$ cat src/rtl/iram_fetch_arbiter.sv
// iram_fetch_arbiter
//   Round-robin arbiter in front of the shared single-port instruction RAM.
//   Each cycle it picks one requesting core, drives that core's address to
//   IRAM, and routes the registered RAM word back to that core two cycles later.
//   A per-core saturating stall counter is kept for debug display.
//
// Ports
//   CLK          system clock, shared with IRAM and the cores
//   rst          synchronous active-low reset
//   req          per-core fetch request
//   addr         per-core fetch address, core i at [i*AW +: AW]
//   gnt          one-hot grant, combinational, same cycle as the winning req
//   rdata        per-core returned word, core i at [i*DW +: DW]
//   rvalid       per-core one-cycle strobe marking its rdata slice as fresh
//   ram_address  address to IRAM
//   ram_q        IRAM output, valid the cycle after its address was presented
//   stall_cnt    per-core saturating count of cycles requesting without a grant
module iram_fetch_arbiter #(
    parameter int NCORES = 2,
    parameter int AW     = 8,
    parameter int DW     = 8,
    parameter int SCW    = 8
) (
    input  logic                  CLK,
    input  logic                  rst,
    input  logic [NCORES-1:0]     req,
    input  logic [NCORES*AW-1:0]  addr,
    output logic [NCORES-1:0]     gnt,
    output logic [NCORES*DW-1:0]  rdata,
    output logic [NCORES-1:0]     rvalid,
    output logic [AW-1:0]         ram_address,
    input  logic [DW-1:0]         ram_q,
    output logic [NCORES*SCW-1:0] stall_cnt
);

    localparam int IW = (NCORES > 1) ? $clog2(NCORES) : 1;

    logic [IW-1:0]     last_gnt_q, last_gnt_d;
    logic              tag1_vld_q, tag1_vld_d;
    logic [IW-1:0]     tag1_id_q, tag1_id_d;
    logic [AW-1:0]     addr_hold_q, addr_hold_d;
    logic [NCORES-1:0] rvalid_q;
    logic [DW-1:0]     rdata_q [NCORES];
    logic [SCW-1:0]    stall_q [NCORES];

    logic              win_vld;
    logic [IW-1:0]     win_id;
    logic [IW-1:0]     cand;

    // Search begins one past the last winner and wraps, so the most recently
    // served core has lowest priority. A lone requester still wins every cycle.
    always_comb begin
        win_vld = 1'b0;
        win_id  = '0;
        cand    = '0;
        for (int k = 1; k <= NCORES; k++) begin
            cand = IW'((int'(last_gnt_q) + k) % NCORES);
            if (!win_vld && req[cand]) begin
                win_vld = 1'b1;
                win_id  = cand;
            end
        end
    end

    always_comb begin
        gnt         = '0;
        ram_address = addr_hold_q;
        last_gnt_d  = last_gnt_q;
        tag1_vld_d  = 1'b0;
        tag1_id_d   = tag1_id_q;
        addr_hold_d = addr_hold_q;
        if (rst && win_vld) begin
            gnt[win_id] = 1'b1;
            ram_address = addr[win_id*AW +: AW];
            last_gnt_d  = win_id;
            tag1_vld_d  = 1'b1;
            tag1_id_d   = win_id;
            addr_hold_d = addr[win_id*AW +: AW];
        end
    end

    always_ff @(posedge CLK) begin
        if (!rst) begin
            // Pointer parked on the last core so core 0 is searched first.
            last_gnt_q  <= IW'(NCORES - 1);
            tag1_vld_q  <= 1'b0;
            tag1_id_q   <= '0;
            addr_hold_q <= '0;
            rvalid_q    <= '0;
            for (int i = 0; i < NCORES; i++) begin
                rdata_q[i] <= '0;
                stall_q[i] <= '0;
            end
        end else begin
            last_gnt_q  <= last_gnt_d;
            tag1_vld_q  <= tag1_vld_d;
            tag1_id_q   <= tag1_id_d;
            addr_hold_q <= addr_hold_d;
            rvalid_q    <= '0;
            if (tag1_vld_q) begin
                rvalid_q[tag1_id_q] <= 1'b1;
                rdata_q[tag1_id_q]  <= ram_q;
            end
            for (int i = 0; i < NCORES; i++) begin
                if (req[i] && !gnt[i] && (stall_q[i] != '1)) begin
                    stall_q[i] <= stall_q[i] + 1'b1;
                end
            end
        end
    end

    assign rvalid = rvalid_q;

    for (genvar g = 0; g < NCORES; g++) begin : g_out
        assign rdata[g*DW +: DW]      = rdata_q[g];
        assign stall_cnt[g*SCW +: SCW] = stall_q[g];
    end

endmodule

$ cat config.mk
export PLATFORM = ihp-sg13g2
export DESIGN_NAME = iram_fetch_arbiter
export DESIGN_NICKNAME = d
export VERILOG_FILES = /design/src/rtl/iram_fetch_arbiter.sv
export SDC_FILE = /design/constraint.sdc
export NUM_CORES = 1
export LEC_CHECK = 0
export CAP_MARGIN = 20
export CORE_MARGIN = 24
export CORE_UTILIZATION = 60
export CTS_CLUSTER_SIZE = 6
export DETAILED_ROUTE_END_ITERATION = 8
export DONT_BUFFER_PORTS = 1
export PLACE_DENSITY = 0.82
export REMOVE_ABC_BUFFERS = 1
export SYNTH_ARGS = -nofsm -noshare
export SYNTH_HDL_FRONTEND = slang
export SYNTH_SLANG_ARGS = --single-unit
$ cat constraint.sdc
create_clock -name CLK -period 2.32 [get_ports CLK]
set_input_delay 0.116 -clock CLK [delete_from_list [all_inputs] [get_ports CLK]]
set_output_delay 0.116 -clock CLK [all_outputs]
set_load 0.005 [all_outputs]
==> results.txt, run 1 <==
----------------------------------------------------
[Outcome]
  Outcome ... finished, final reports clean

[Floorplanning]
  Die Area ... 16,400 µm²
  Width of the chip ... 128 µm
  Total number of placement rows ... 20
  TAP cells ... 0
  Number of ports placed on the die boundary ... 72
  Core Area ... 6020 µm²
  Initial cell density of the core ... 63.8%
  Floorplan die height ... 128 µm

[Clocking]
  Root Buffer ... buf_4
  Worst skew pair latency ... 0.23 ns
  Maximum buffer depth of the clock tree ... 2
  CTS clk-pin slew, worst paths ... 0.04 ns
  Setup Fix Bufs, Post-CTS ... 0
  Clock sink count ... 45
  Total CTS buffers ... 9
  TritonCTS clock tree ... done
  H-Tree Depth ... 3

[Cells and area]
  P&R area growth vs syn ... 18.7%
  Proportion of layout cells with a drive suffix above 1 ... 3.62%
  Final net count ... 331
  Number of diodes ... 0

[Hold path]
  Worst min path class ... in -> reg

[Synthesis]
  Number of library cell types mapped by synthesis ... 27
  Leading cell types by total area after synthesis ... dfrbpq_1 (57%), o21ai_1 (8.7%), nand2_1 (6.2%), a21oi_1 (4.0%), nand3_1 (3.3%)
  Synth warnings ... 1
  Primary flip-flop cell chosen by synthesis mapping ... dfrbpq_1
  Most frequent cells after synthesis ... dfrbpq_1 (45), o21ai_1 (37), nand2_1 (33)
  Synth Area per Inst ... 16.5 µm²
  Number of instances in the synthesized netlist ... 233
  Share of the synthesized area in the top cell type ... 57.4%
  Yosys reg bits ... 45
  Dominant cell by count in the synthesized netlist ... dfrbpq_1
  Area of the mapped netlist ... 3840 µm²
  Seq/Total Area, Yosys ... 57.4%
  Cell type with the largest total area after synthesis ... dfrbpq_1

[Run]
  Max-Cap Viols ... 0

[Power and ir drop]
  PnR Total Power ... 1.49 mW
  Static leakage power ... 114 nW
  Power density over the cells ... 327 nW/µm²
  Maximum VDD drop ... 0.00252 V

[GRT]
  Number of global-route vias before repair ... 1,733
  Global-route wire length before repair ... 11,900 µm
  Antenna violations before repair ... 0
  Remaining global-route overflow ... 0
  Tot GR Track Use ... 6.73%
  Pin count of the biggest net entering global routing ... 15

[Placed design]
  Placed wire-length estimate ... 5850 µm
  Routability congestion estimate ... 0.504
  Number of port buffers ... 0

[Timing]
  Worst clock skew ... 0.00480 ns
  Transition at the pin with the smallest max-transition slack ... 0.304 ns
  Total Negative Setup Slacks ... 0 ns
  Final hold vios ... 0
  Number of max-fanout violations in the final report ... 0
  Fin crit share ... 56.3%
  Worst relative slew slack ... 87.9%
  RSZ-0062 raised after global routing ... false
  Max Clk Rate ... 765 MHz
  Final Max Tran Viols ... 0
  Setup violations, final ... 0
  Post-layout minimum cycle time ... 1.31 ns

[Critical path]
  Crit path max fanout ... 8
  Category of the worst setup path launch point ... flop
  Sum of buffers and inverters on the critical path ... 1
  Worst-path cell chain ... nand2b_1 > and2_1 > buf_1 > a22oi_1 > o21ai_1
  Arrival time reported for the critical path endpoint ... 1.19 ns
  Startpoint-to-endpoint class of the critical path ... reg -> out
  Kind of capture point of the worst setup path ... output port
  Required time reported for the critical path endpoint ... 2.20 ns
  Cell type of the slowest stage on the worst timing path ... dfrbpq_1
  Kind of cell adding the most delay to the critical path ... compound AO/OA/AOI/OAI gates
  Largest stage delay on the critical path ... 0.23 ns

[Route]
  Number of vias in the routed layout ... 1,734
  Routed via count divided by cell count ... 5.70
  DRC viols ... 0
  Post-route ant nets ... 0
  Initial drt markers ... 81
  WL final ... 7920 µm
  Number of search-and-repair iterations in the first detailed-routing pass ... 4
  Routed wirelength normalized by instance count ... 26.1 µm

----------------------------------------------------
==> layout by cell type (no fill, tap or decap) <==
cell	instances
dfrbpq_1	45
tiehi	45
o21ai_1	37
nand2_1	33
inv_1	23
a21oi_1	17
dlygate4sd3_1	16
nand3_1	14
buf_1	12
buf_4	9
a22oi_1	8
nor2_1	8
nor3_1	8
and2_1	6
and3_1	4
nand4_1	3
nand2b_1	2
mux2_1	2
or3_1	2
nor2b_1	2
nor4_2	1
nor3_2	1
and4_1	1
xor2_1	1
nand3b_1	1
nor4_1	1
or2_1	1
a221oi_1	1
==> flip-flops by register name (all words and copies together) (netlist names) <==
name	count
rdata_q	16
tag1_vld_q	1
stall_q	16
last_gnt_q	1
tag1_id_q	1
rvalid	2
addr_hold_q	8
==> metrics by stage <==
step | cells | util, % | area [µm²] | hold slack [ns] | setup WS [ns]
final | 304 | 75.7 | 4560 | 0.0359 | 1.01
after global routing | 304 | 75.7 | 4560 | 0.0172 | 0.899
after CTS | 300 | 74.9 | 4510 | 0.00149 | 0.981
after detailed placement | 274 | 68.7 | 4140 | 0.210 | 1.19
after global placement | 274 | 68.7 | 4140 | 0.201 | 1.21
after floorplan | 264 | - | 4060 | 0.180 | 1.32
==> path summary, 6_finish.rpt <==
check | end | slack [ns] | depth (start not counted) | start
worst max-delay path | ram_address[5] | 1.01 | 5 | last_gnt_q
worst min-delay path | last_gnt_q | 0.04 | 2 | req[1]
worst min register to register | addr_hold_q[5] | 0.30 | 2 | addr_hold_q[5]
worst max register to register | rdata_q[0][6] | 1.05 | 5 | tag1_id_q
==> routing by layer <==
metal,share of wire [%],track usage [%],up-vias,wire length [µm]
Metal1,-,-,927,-
Metal2,58,18.4,774,4590
Metal3,40,9.55,33,3160
Metal4,2.2,0,0,173
Metal5,0,0,-,0
==> power by group <==
group          internal [mW]  switching [mW]
logic                 0.0351          0.0533
clock network          0.146           0.161
registers               1.08          0.0130
==> cells by family (layout without fill, tap and decap cells) <==
logic type                count (synthesis)  after routing  share of synthesized area [%]
AOI/OAI and AO/OA                        63             63                           15.4
xor gates and xnor gates                  1              1                          0.378
buffers and inverters                    33             60                           5.34
DFF                                      45             45                           57.4
muxes                                     2              2                          0.945
other                                     1             45                          0.189
and+or+nand+nor                          88             88                           20.4
==> area by class of cell <==
cell class | count | area [µm²]
Fill cell | 267 | 1460
Sequential cell | 45 | 2200
Clock inverter | 3 | 16.3
Timing Repair Buffer | 28 | 348
Multi-Input combinational cell | 154 | 1420
Tie cell | 45 | 327
Clock buffer | 9 | 131
Inverter | 20 | 109
==> worst reg2reg max path, delay by kind of cell (launching register included) <==
family | cells | stage delay, ns
DFF | 1 | 0.20
and+or+nand+nor | 2 | 0.31
buffers and inverters | 2 | 0.60
AOI/OAI and AO/OA | 1 | 0.05
==> timing repair <==
| action | CTS | global route |
|---|---|---|
| hold buffers | 14 | 2 |
| endpoints found under the hold margin | 24 | 5 |
| gates resized for setup | 0 | 0 |
Power figures use the tool's default switching activity.
==> inputs of run 2 (changes only) <==
Clock period 2.32 ns to 1.25 ns, I/O delays scaled along.
==> run 2 against run 1 <==
  * First-iteration DRC count grew 43%
  * Register-to-register slack lost 0.98 ns
  * Combinational power grew 100%
  * Highest routed layer unchanged
  * Global-route usage grew 0.13 points
  * Sequential power grew 85%
  * Clock skew shrank 0.0029 ns
  * Total power grew 86%
  * Largest power group unchanged
  * Critical path type is now reg -> reg
  * Critical path depth grew 1
  * Routed wire length grew 2.3%
  * Die area is the same
  * Design area grew 4.3%
==> results.txt, run 2 (synthesis results as in run 1) <==
----------------------------------------------------
[Placed design]
  Routability congestion estimate ... 0.501 (was 0.504)
  Placed wire-length estimate ... 5850 µm (about the same)
  Number of port buffers ... 0 (unchanged)
  Post-placement cell area ... 4160 µm² (was 4140 µm²)

[Clocking]
  Root Buffer ... buf_4 (unchanged)
  CTS clk-pin slew, worst paths ... 0.04 ns (about the same)
  Maximum buffer depth of the clock tree ... 2 (unchanged)
  TritonCTS clock tree ... done (unchanged)
  Total CTS buffers ... 9 (unchanged)
  Clock sink count ... 45 (unchanged)
  Worst skew pair latency ... 0.22 ns (was 0.23 ns)
  H-Tree Depth ... 3 (unchanged)

[GRT]
  Remaining global-route overflow ... 0 (unchanged)
  Global-route wire length before repair ... 12,200 µm (was 11,900 µm)
  Tot GR Track Use ... 6.85% (was 6.73%)
  Number of global-route vias before repair ... 1,763 (was 1,733)
  Antenna violations before repair ... 0 (unchanged)
  Pin count of the biggest net entering global routing ... 17 (was 15)

[Cells and area]
  Proportion of layout cells with a drive suffix above 1 ... 5.66% (was 3.62%)
  Final net count ... 345 (was 331)
  Commonest cells after routing, fill and taps aside ... tiehi (45), dfrbpq_1 (44), o21ai_1 (37), nand2_1 (33) (was dfrbpq_1 (45), tiehi (45), o21ai_1 (37), nand2_1 (33), inv_1 (23))
  Layout Cell Area excl Fill ... 4760 µm² (was 4560 µm²)
  P&R area growth vs syn ... 23.8% (was 18.7%)
  Largest regs ... rdata_q (16), stall_q (16), addr_hold_q (8) (unchanged)
  Utilization after layout ... 78.9% (was 75.7%)
  Commonest non-fill, non-tap cell in the layout ... tiehi
  Filler cell count in the final layout ... 226 (was 267)
  Number of diodes ... 0 (unchanged)

[Floorplanning]
  Total number of placement rows ... 20 (unchanged)
  Initial cell density of the core ... 63.8% (unchanged)
  Floorplan die height ... 128 µm (unchanged)
  Core Area ... 6020 µm² (unchanged)
  Die Area ... 16,400 µm² (unchanged)
  Number of ports placed on the die boundary ... 72 (unchanged)
  TAP cells ... 0 (unchanged)
  Width of the chip ... 128 µm (unchanged)

[Timing]
  Fin crit share ... 94.5%
  Max Clk Rate ... 847 MHz
  Final hold vios ... 0 (unchanged)
  Worst relative slew slack ... 89.1% (was 87.9%)
  Final Max Tran Viols ... 0 (unchanged)
  Post-layout minimum cycle time ... 1.18 ns
  Worst clock skew ... 0.00188 ns (was 0.00480 ns)
  Number of max-fanout violations in the final report ... 0 (unchanged)
  Setup violations, final ... 0 (unchanged)
  Transition at the pin with the smallest max-transition slack ... 0.274 ns (was 0.304 ns)

[Critical path]
  Category of the worst setup path launch point ... flop (unchanged)
  Required time reported for the critical path endpoint ... 1.36 ns (was 2.20 ns)
  Arrival time reported for the critical path endpoint ... 1.29 ns (was 1.19 ns)
  R2r setup slk ... 0.07 ns (was 1.05 ns)
  Crit path max fanout ... 5 (was 8)
  Number of cells traversed by the worst register-to-register path ... 6 (was 5)
  Kind of capture point of the worst setup path ... flop (was output port)
  Largest stage delay on the critical path ... 0.38 ns (was 0.23 ns)
  Cell type of the slowest stage on the worst timing path ... dlygate4sd3_1 (was dfrbpq_1)
  Worst-path cell chain ... inv_1 > nor3_2 > buf_1 > nand2_1 > o21ai_1 > dlygate4sd3_1 (was nand2b_1 > and2_1 > buf_1 > a22oi_1 > o21ai_1)
  Kind of cell adding the most delay to the critical path ... buffers and inverters (was compound AO/OA/AOI/OAI gates)
  Sum of buffers and inverters on the critical path ... 3 (was 1)
  Startpoint-to-endpoint class of the critical path ... reg -> reg (was reg -> out)
  Levels on crit path ... 6 (was 5)

[Hold path]
  Hold depth ... 2 (unchanged)
  Worst min path class ... in -> reg (unchanged)

[Route]
  Number of search-and-repair iterations in the first detailed-routing pass ... 4 (unchanged)
  Number of vias in the routed layout ... 1,776 (was 1,734)
  Routed wirelength normalized by instance count ... 25.5 µm (was 26.1 µm)
  DRC viols ... 0 (unchanged)
  Post-route ant nets ... 0 (unchanged)
  Routed via count divided by cell count ... 5.58 (was 5.70)
  WL final ... 8100 µm (was 7920 µm)
  Initial drt markers ... 116 (was 81)

[Outcome]
  Outcome ... finished, final reports clean (unchanged)

[Power and ir drop]
  Static leakage power ... 111 nW (was 114 nW)
  Power density over the cells ... 584 nW/µm² (was 327 nW/µm²)
  Maximum VDD drop ... 0.00313 V (was 0.00252 V)
  PnR Total Power ... 2.78 mW (was 1.49 mW)

[Run]
  Max-Cap Viols ... 0 (unchanged)

----------------------------------------------------
run 2: worst register-to-register path, stage delays in order (launching register included):
cell and delay [ns]:
dfrbpq_1 0.21, inv_1 0.05, nor3_2 0.15, buf_1 0.17, nand2_1 0.08, o21ai_1 0.04
dlygate4sd3_1 0.38
run 2: final timing paths:
kind / end / from
min: tag1_id_q / req[1]
min reg2reg: addr_hold_q[1] / addr_hold_q[1]
max: rdata_q[0][5] / tag1_vld_q
max reg2reg: rdata_q[0][5] / tag1_vld_q
run 2: layout make-up:
class	instances	area [µm²]	area share [%]
Multi-Input combinational cell	154	1440	30.3
Timing Repair Buffer	42	526	11.1
Clock inverter	3	16.3	0.343
Tie cell	45	327	6.87
Inverter	20	109	2.29
Sequential cell	45	2210	46.4
Clock buffer	9	131	2.75
run 2: report_power, final:
part           total [mW]  switching [mW]  internal (mW)
logic               0.177          0.0992         0.0775
clock network       0.568           0.296          0.271
registers            2.03          0.0248           2.01
total                2.78           0.420           2.36
run 2: repair_timing:
action                                  CTS  global route
hold buffers                             21             2
resized for setup                         1             4
endpoints found under the setup margin    1             8
setup buffers                             0             4
endpoints found under the hold margin    27             2
pin swaps                                 1             3
run 2: through the flow:
stage               TNS, ns  instances  worst slack, ns  hold slack [ns]
floorplan                 0        264            0.251            0.127
global placement          0        277            0.214            0.152
detailed placement        0        277            0.154            0.160
finish                    0        318           0.0692           0.0110
CTS                       0        310           0.0225          0.00129
global route        -0.0130        318          -0.0112          0.00240
run 2: metal layers:
layer | up-vias | track usage (%) | wire, µm
Metal3 | 29 | 9.31 | 3130
Metal1 | 957 | - | -
Metal5 | - | 0 | 0
Metal4 | 0 | 0.345 | 179
Metal2 | 790 | 19.0 | 4790
